$ cat config.mk
export PLATFORM = asap7
export DESIGN_NAME = rule_conf_mstage
export DESIGN_NICKNAME = d
export VERILOG_FILES = /design/src/rtl/rule_conf_mstage.sv
export SDC_FILE = /design/constraint.sdc
export NUM_CORES = 2
export LEC_CHECK = 0
export BUFFER_PORTS_ARGS = -buffer_cell BUFx2_ASAP7_75t_R
export CAP_MARGIN = 10
export CORE_MARGIN = 1.2
export CORE_UTILIZATION = 54
export CORNER = BC
export DETAILED_ROUTE_END_ITERATION = 12
export HOLD_SLACK_MARGIN = 15.0
export PLACE_DENSITY = 0.76
export SLEW_MARGIN = 5
export SYNTH_ARGS = -nofsm -noshare
export SYNTH_HDL_FRONTEND = slang
export SYNTH_SLANG_ARGS = --single-unit
$ cat constraint.sdc
# times in ps, capacitances in fF
create_clock -name i_clk -period 230 [get_ports i_clk]
set_input_delay 46 -clock i_clk [delete_from_list [all_inputs] [get_ports i_clk]]
set_output_delay 46 -clock i_clk [all_outputs]
set_load 2 [all_outputs]
$ cat src/rtl/rule_conf_mstage.sv
// Multi-stage parser rule configurator: field writes go to per-stage shadows, a commit publishes one stage.
// Optional shadow readback port is compiled in when RULE_CONF_RDBK_EN is defined.
package parser_pkg;
    localparam int unsigned TYPE_NUM          = 4;
    localparam int unsigned KEY_FIELD_NUM     = 8;
    localparam int unsigned TYPE_WIDTH        = 16;
    localparam int unsigned TYPE_OFFSET_WIDTH = 8;
    localparam int unsigned KEY_OFFSET_WIDTH  = 8;
    localparam int unsigned HEAD_SHIFT_WIDTH  = 8;
    localparam int unsigned META_SHIFT_WIDTH  = 8;

    typedef struct packed {
        logic                                        typeRule_valid;
        logic [TYPE_NUM-1:0][TYPE_WIDTH-1:0]         typeData;
        logic [TYPE_NUM-1:0][TYPE_WIDTH-1:0]         typeMask;
        logic [TYPE_NUM-1:0][TYPE_OFFSET_WIDTH-1:0]  typeOffset;
        logic [KEY_FIELD_NUM-1:0][KEY_OFFSET_WIDTH:0] keyOffset;
        logic [HEAD_SHIFT_WIDTH-1:0]                 headShift;
        logic [META_SHIFT_WIDTH-1:0]                 metaShift;
    } type_rule_t;
endpackage

module rule_conf_mstage
    import parser_pkg::*;
#(
    parameter int unsigned STAGE_NUM = 4,
    parameter int unsigned RULE_NUM  = 32
) (
    input  logic                          i_clk,
    input  logic                          i_rst_n,
    input  logic                          i_rule_wren,
    input  logic [31:0]                   i_rule_wdata,
    input  logic [31:0]                   i_rule_addr,
    output logic                          o_rule_ready,
    output logic [2:0]                    o_cfg_err,
    output logic [STAGE_NUM*RULE_NUM-1:0] o_typeRule_wren,
    output type_rule_t [STAGE_NUM-1:0]    o_type_rule,
    input  logic                          i_rule_rden,
    output logic [31:0]                   o_rule_rdata,
    output logic                          o_rule_rvalid
);
    localparam int unsigned SW  = (STAGE_NUM > 1) ? $clog2(STAGE_NUM) : 1;
    localparam int unsigned RW  = (RULE_NUM > 1) ? $clog2(RULE_NUM) : 1;
    localparam int unsigned TIW = (TYPE_NUM > 1) ? $clog2(TYPE_NUM) : 1;
    localparam int unsigned KIW = (KEY_FIELD_NUM > 1) ? $clog2(KEY_FIELD_NUM) : 1;

    typedef enum logic [1:0] {S_IDLE, S_COMMIT, S_PULSE} state_t;

    state_t                        r_state, w_state_nxt;
    type_rule_t [STAGE_NUM-1:0]    r_shadow;
    type_rule_t                    w_commit_rule;
    logic [SW-1:0]                 r_cs;
    logic [RW-1:0]                 r_cr;
    logic [2:0]                    r_err, w_err_set, w_err_clr;
    logic                          w_accept, w_commit;
    logic [STAGE_NUM*RULE_NUM-1:0] r_wren, w_wren_sel;
    logic [3:0]                    w_stage;
    logic [2:0]                    w_op;
    logic [5:0]                    w_idx;
    logic [SW-1:0]                 w_sidx;
    logic                          w_unused_addr;

    assign w_stage       = i_rule_addr[15:12];
    assign w_op          = i_rule_addr[10:8];
    assign w_idx         = i_rule_addr[5:0];
    assign w_sidx        = w_stage[SW-1:0];
    assign w_unused_addr = ^{i_rule_addr[31:16], i_rule_addr[11], i_rule_addr[7:6]};

    // Error priority: busy, then stage range, then per-op index range
    always_comb begin
        w_err_set = '0;
        w_accept  = 1'b0;
        if (i_rule_wren) begin
            if (r_state != S_IDLE) begin
                w_err_set[2] = 1'b1;
            end else if (w_op != 3'd7 && 32'(w_stage) >= STAGE_NUM) begin
                w_err_set[0] = 1'b1;
            end else begin
                case (w_op)
                    3'd0:       w_err_set[1] = (32'(w_idx) >= RULE_NUM);
                    3'd1, 3'd2: w_err_set[1] = (32'(w_idx) >= TYPE_NUM);
                    3'd3:       w_err_set[1] = (32'(w_idx) >= KEY_FIELD_NUM);
                    default:    w_err_set[1] = 1'b0;
                endcase
                w_accept = ~w_err_set[1];
            end
        end
        w_commit  = w_accept && (w_op == 3'd0);
        w_err_clr = (w_accept && w_op == 3'd7) ? i_rule_wdata[2:0] : '0;
        w_commit_rule                = r_shadow[w_sidx];
        w_commit_rule.typeRule_valid = i_rule_wdata[0];
    end

    always_ff @(posedge i_clk or negedge i_rst_n) begin
        if (!i_rst_n) r_state <= S_IDLE;
        else          r_state <= w_state_nxt;
    end

    always_comb begin
        w_state_nxt  = r_state;
        o_rule_ready = 1'b0;
        case (r_state)
            S_IDLE: begin
                o_rule_ready = 1'b1;
                if (w_commit) w_state_nxt = S_COMMIT;
            end
            S_COMMIT: w_state_nxt = S_PULSE;
            S_PULSE:  w_state_nxt = S_IDLE;
            default:  w_state_nxt = S_IDLE;
        endcase
    end

    always_comb begin
        w_wren_sel = '0;
        for (int unsigned s = 0; s < STAGE_NUM; s++) begin
            for (int unsigned r = 0; r < RULE_NUM; r++) begin
                if (r_cs == SW'(s) && r_cr == RW'(r)) w_wren_sel[s*RULE_NUM+r] = 1'b1;
            end
        end
    end

    // The rule is published on the edge entering COMMIT, so it is already stable while wren pulses
    always_ff @(posedge i_clk or negedge i_rst_n) begin
        if (!i_rst_n) begin
            r_shadow    <= '0;
            o_type_rule <= '0;
            r_cs        <= '0;
            r_cr        <= '0;
            r_err       <= '0;
            r_wren      <= '0;
        end else begin
            r_err  <= (r_err & ~w_err_clr) | w_err_set;
            r_wren <= (r_state == S_COMMIT) ? w_wren_sel : '0;
            if (w_commit) begin
                o_type_rule[w_sidx] <= w_commit_rule;
                r_cs                <= w_sidx;
                r_cr                <= w_idx[RW-1:0];
            end
            if (w_accept) begin
                case (w_op)
                    3'd1: begin
                        r_shadow[w_sidx].typeData[w_idx[TIW-1:0]] <= i_rule_wdata[16 +: TYPE_WIDTH];
                        r_shadow[w_sidx].typeMask[w_idx[TIW-1:0]] <= i_rule_wdata[0 +: TYPE_WIDTH];
                    end
                    3'd2: r_shadow[w_sidx].typeOffset[w_idx[TIW-1:0]] <= i_rule_wdata[0 +: TYPE_OFFSET_WIDTH];
                    3'd3: r_shadow[w_sidx].keyOffset[w_idx[KIW-1:0]] <=
                              {i_rule_wdata[16], i_rule_wdata[0 +: KEY_OFFSET_WIDTH]};
                    3'd4: r_shadow[w_sidx].headShift <= i_rule_wdata[0 +: HEAD_SHIFT_WIDTH];
                    3'd5: r_shadow[w_sidx].metaShift <= i_rule_wdata[0 +: META_SHIFT_WIDTH];
                    default: ;
                endcase
            end
        end
    end

    assign o_cfg_err       = r_err;
    assign o_typeRule_wren = r_wren;

`ifdef RULE_CONF_RDBK_EN
    logic [31:0] w_rdata, r_rdata;
    logic        r_rvalid;

    always_comb begin
        w_rdata = '0;
        if (w_op == 3'd7) begin
            w_rdata[2:0] = r_err;
        end else if (32'(w_stage) < STAGE_NUM) begin
            case (w_op)
                3'd0: begin
                    w_rdata[31]    = o_rule_ready;
                    w_rdata[30:28] = r_err;
                    w_rdata[0]     = o_type_rule[w_sidx].typeRule_valid;
                end
                3'd1: if (32'(w_idx) < TYPE_NUM) begin
                    w_rdata[16 +: TYPE_WIDTH] = r_shadow[w_sidx].typeData[w_idx[TIW-1:0]];
                    w_rdata[0 +: TYPE_WIDTH]  = r_shadow[w_sidx].typeMask[w_idx[TIW-1:0]];
                end
                3'd2: if (32'(w_idx) < TYPE_NUM)
                    w_rdata[0 +: TYPE_OFFSET_WIDTH] = r_shadow[w_sidx].typeOffset[w_idx[TIW-1:0]];
                3'd3: if (32'(w_idx) < KEY_FIELD_NUM) begin
                    w_rdata[16] = r_shadow[w_sidx].keyOffset[w_idx[KIW-1:0]][KEY_OFFSET_WIDTH];
                    w_rdata[0 +: KEY_OFFSET_WIDTH] =
                        r_shadow[w_sidx].keyOffset[w_idx[KIW-1:0]][KEY_OFFSET_WIDTH-1:0];
                end
                3'd4: w_rdata[0 +: HEAD_SHIFT_WIDTH] = r_shadow[w_sidx].headShift;
                3'd5: w_rdata[0 +: META_SHIFT_WIDTH] = r_shadow[w_sidx].metaShift;
                default: ;
            endcase
        end
    end

    always_ff @(posedge i_clk or negedge i_rst_n) begin
        if (!i_rst_n) begin
            r_rdata  <= '0;
            r_rvalid <= 1'b0;
        end else begin
            r_rvalid <= i_rule_rden;
            if (i_rule_rden) r_rdata <= w_rdata;
        end
    end

    assign o_rule_rdata  = r_rdata;
    assign o_rule_rvalid = r_rvalid;
`else
    logic w_unused_rd;
    assign w_unused_rd   = i_rule_rden;
    assign o_rule_rdata  = '0;
    assign o_rule_rvalid = 1'b0;
`endif
endmodule

* Yosys cells after proc, flatten, opt, wreduce, memory -nomap -nowiden
Index checks and enable logic that the tools add are counted. W data, S select, Z words.
Operators by class: magnitude comparators 10, equality and inequality tests 43, multiplexer cells 175, bitwise gates (word level) 4, reductions and logical operators 142
Operators by type and width (count):
- $bwmux W996 | 7
- $pmux W996 S5 | 1
- $demux W249 S2 | 7
- $bmux W249 S2 | 1
- $mux W248 | 2
- $mux W249 | 1
- $mux W184 | 1
- $mux W1 | 138
- $logic_and A1 B1 Y1 | 134
- $mux W128 | 1
- $mux W120 | 1
- $mux W88 | 1
- $eq A5 B5 Y1 const B | 16
- $eq A5 B4 Y1 const B | 8
- $demux W16 S2 | 1
- $mux W16 | 2
- $demux W9 S3 | 1
- $eq A5 B3 Y1 const B | 4
- $demux W8 S2 | 1
- $mux W8 | 2
- $eq A5 B2 Y1 const B | 2
- $eq A3 B3 Y1 const B | 3
- $mux W9 | 1
- $eq A3 B2 Y1 const B | 2
- other kinds (29) | 36
Storage, ports and cells: register bits after elaboration 2132, input bits 68, output and inout bits 1161, logic and storage cells 563

* Logic depth before layout (Yosys ltp)
word-level depth 15, gate-level depth with buffers 9, gate-level depth less buffers 5

* Worst setup path before layout
No wires, ideal clock.
kind input-to-reg, from in i_rule_addr[8], to reg r_shadow[266] (netlist name), setup time 14.7 ps, arrival 235.5 ps, setup slack -20.2 ps, cell stages on the path 9, path through BUFx6f OR5x1 OA211x2 OAI21x1 BUFx2 BUFx2 BUFx2 AO21x1 OA21x2
On the way: cells in the longest elaborated chain, start to end 11, elaborated cells between the ends (all ways) 20
RTL lines:
- start, declared | line 33 | input logic [31:0] i_rule_addr,
- $eq A3 B2 Y1 or $eq A3 B1 Y1 (tied branches) | line 79, 140
- $reduce_or A2 Y1 | line 79 | case (w_op)
- $pmux W1 S3 | line 79
- $mux W1 | line 76 | end else if (w_op != 3'd7 && 32'(w_stage) >= STAGE_NUM) begin
- $mux W1 | line 74 | if (r_state != S_IDLE) begin
- $mux W1 | line 73 | if (i_rule_wren) begin
- $not A1 Y1 | line 85 | w_accept = ~w_err_set[1];
- $mux W1 | line 76
- $mux W1 | line 74
- $mux W1 | line 73
- $reduce_and A2 Y1 (no source line)
- end, declared | line 50 | type_rule_t [STAGE_NUM-1:0] r_shadow;
Parallel ways exist; a longest one is shown, timed or not. The select of a mux whose other input is x is not followed. A chain may end at the register's enable or synchronous reset.

* Final worst setup path
from reg r_state[1], to reg o_type_rule[875] (netlist name)
On the way: cells in the longest elaborated chain, start to end 4
RTL lines:
- start, declared | line 49 | state_t r_state, w_state_nxt;
- start signal, assigned | line 96 | else r_state <= w_state_nxt;
- $reduce_bool A2 Y1 | line 74
- $mux W1 | line 74
- $mux W1 | line 73
- $logic_and A1 B1 Y1 | line 88 | w_commit = w_accept && (w_op == 3'd0);
- end signal, assigned by index | line 135 | o_type_rule[w_sidx] <= w_commit_rule;
- end, declared | line 37 | output type_rule_t [STAGE_NUM-1:0] o_type_rule,
Every way passes these cells.

==> qor.yml <==
cp-end-kind: "register"
fp-row-count: 195
start_kind: "register"
path_class: "reg -> reg"
cts.path.max_buffers: 3
drt_iter0_markers: 3909
drive_above_1_share_pct: 31.0
finalWirelength_mm: 44.9
crit_chain: "BUFx6f > AND3x4 > BUFx6f > AND3x4 > BUFx6f > BUFx12f > BUFx6f > BUFx12f > AO21x1 > OA21x2"
yosysMostFrequentCell: "AO21x1"
drc: 0
globalplace.congestion: 0.630
dieArea_sq_um: 3050
hp-class: "in -> reg"
ant_nets: 0
hpwl_mm: 31.0
syn_area_sq_um: 1510
dpl_worst_slack_ps: -75.5
whs_endpoint: "r_shadow[686]$_DFFE_PN0P_"
path_max_fanout: 8
reg2reg_from: "r_state[1]$_DFFE_PN0P_"
root_buffer: "BUFx16f"
ys.flop_type: "DFFASRHQNx1"
clk_latency_ps: 94
grt_start_max_net_pins: 88
dieHeight_microns: 55.2
netlist_instances: 10800
r2r_slack_ps: -25
synth.largest_area_cell: "DFFASRHQNx1"
reg2reg_depth: 10
fin_tns_setup_ps: -16437
path_delay_family: "buffers and inverters"
placedCellCount: 14500
path_clk_slew_ps: 18
p_leak_uw: 1.01
port_buffers: 1175
synth_cell_types: 28
fin_cells: 15000
start_util_pct: 54.2
status: "complete, but fails checks"
grt_pass1_wl_mm: 63.9
wl_per_cell_microns: 2.99
critPathMostFrequentCell: "BUFx6f"
rsz0062_at_grt: "true"
cts.sinks: 2128
final_nets: 14400
areaGrowthSynthToFinish_pct: 21.6
maxSlewHeadroom_pct: 40.1
worstHoldStart: "i_rule_wdata[20]"
drt-pass1-iter-count: 4
required_ps: 303
synth-seq-area-share_pct: 53.6
tritoncts: "done"
cts_buffers: 108
ys_async_sr_fraction_pct: 100
violations: "setup timing"
total_power_uw: 32700
fmax_mhz: 3920
avgSynthCellArea_sq_um: 0.139
vias: 119000
num_antenna_cells: 0
path_buf_inv: 6
synth_area_leaders: "DFFASRHQNx1 (54%), AO21x1 (14%), OA21x2 (11%)"
ys_ff_latch: 2128
cp_slowest_cell: "DFFASRHQNx1"
htree_levels: 3
slew_violations: 0
ys_top_cells_by_count: "AO21x1 (2400), DFFASRHQNx1 (2128), INVx1 (2063)"
peakVddDrop_mv: 10.8
fin_worst_skew_ps: 11.3
io_pins: 1229
arrival_ps: 328
worst_slew_pin_slew_ps: 192
maxCapViolations: 0
yosysWarnings: 1
finalCritPeriodShare_pct: 111
r2r-end: "o_type_rule[875]$_DFFE_PN0P_"
grt_overflow: 0
fillCellCount: 13300
coreArea_sq_um: 2780
layout_setup_ws_ps: -25.2
finalSetupViolations: 1685
layout_min_cycle_time_ps: 255
power.density_nw_per_um2: 17800
grt_pass1_vias: 103000
fin_util_pct: 66.0
avgViaCountPerCell: 7.93
fp.dieW_microns: 55.2
hold_violations: 0
grt_usage_pct: 16.8
slowest_delay_ps: 45
hold_path_depth: 5
yosysTopAreaCellShare_pct: 53.6
## registers in the layout, summed over array words and instances, names as in the netlist
| signal | count |
|---|---|
| r_cr | 5 |
| r_cs | 2 |
| r_shadow | 992 |
| o_type_rule | 996 |
| r_state | 2 |
| o_cfg_err | 3 |
| o_typeRule_wren | 128 |
## layout make-up
| cell class | instances | area (sq um) | share of cell area, % |
|---|---|---|---|
| sequential | 2128 | 807 | 44.0 |
| multi-input combinational | 5622 | 536 | 29.3 |
| timing repair buffer | 2268 | 225 | 12.3 |
| tie | 2161 | 94.5 | 5.16 |
| inverter | 2063 | 90.3 | 4.93 |
| clock buffer | 146 | 52.8 | 2.88 |
| tap | 587 | 17.1 | 0.934 |
| clock inverter | 60 | 9.43 | 0.515 |
## cell usage in the layout, fill, tap and decap left out, drive strengths merged
| master | n |
|---|---|
| OR2 | 16 |
| AND5 | 186 |
| AND4 | 133 |
| NOR2 | 345 |
| NAND3 | 4 |
| BUF | 2414 |
| OA211 | 249 |
| AO21 | 2400 |
| AO221 | 1 |
| OR5 | 13 |
| AND3 | 120 |
| OR4 | 43 |
| AND2 | 73 |
| AOI21 | 30 |
| NAND2 | 307 |
| AO32 | 1 |
| CKINVDC | 15 |
| TIEHI | 2128 |
| INV | 2108 |
| OAI21 | 14 |
| OAI22 | 3 |
| DFFASRHQN | 2128 |
| TIELO | 33 |
| OA21 | 1622 |
| OR3 | 62 |
## layer usage
layer	wire length, microns	track usage [%]	up-vias
M7	35	0.118	-
M6	21	0.0201	16
M5	1560	3.62	34
M4	8650	6.19	1255
M3	21900	34.0	12900
M2	12700	38.9	64900
M1	-	-	40100
## worst min-delay path: cells and delay by family
family                 cells  cell delay [ps]
AO/OA/AOI/OAI              1               22
buffers and inverters      4               68
## per-stage QoR
| step | hold slack, ps | instance area (sq um) |
|---|---|---|
| after detailed placement | 40.3 | 1720 |
| after global routing | 26.2 | 1830 |
| after CTS | 15.0 | 1820 |
| final | 31.1 | 1830 |
| after floorplan | 29.1 | 1600 |
| after global placement | 38.8 | 1720 |
## report_power, final
part	internal [uW]	total, uW	switching [uW]	leakage, uW
combinational	4030	8690	4650	0.723
clock	7110	12400	5300	0.0593
sequential	11100	11600	526	0.223
## how the worst max path moves through the flow
stage	slack [ps]	endpoint	start	cells after the start
floorplan	-10	o_type_rule[754]$_DFFE_PN0P_	i_rule_addr[8]	9
global route	-32	o_type_rule[886]$_DFFE_PN0P_	r_state[1]$_DFFE_PN0P_	9
finish	-25	o_type_rule[875]$_DFFE_PN0P_	r_state[1]$_DFFE_PN0P_	10
global placement	-75	o_type_rule[524]$_DFFE_PN0P_	i_rule_addr[14]	9
CTS	-32	o_rule_ready	r_state[1]$_DFFE_PN0P_	4
detailed placement	-76	o_type_rule[527]$_DFFE_PN0P_	i_rule_addr[14]	9
## cell families after synthesis
group | share of synthesized area, %
AND/OR/NAND/NOR | 8.10
AO/OA/AOI/OAI | 27.2
flip-flops | 53.6
other | 0.00581
buffers and inverters | 11.1
## timing repair
action,4_1_cts,5_1_grt
hold endpoints to repair,1440,0
pin swaps,64,57
setup endpoints to repair,1974,1900
hold buffers,166,0
gates resized for setup,247,169
gates cloned,55,46
setup buffers,38,35
No activity file was read; power rests on OpenSTA's default activity.
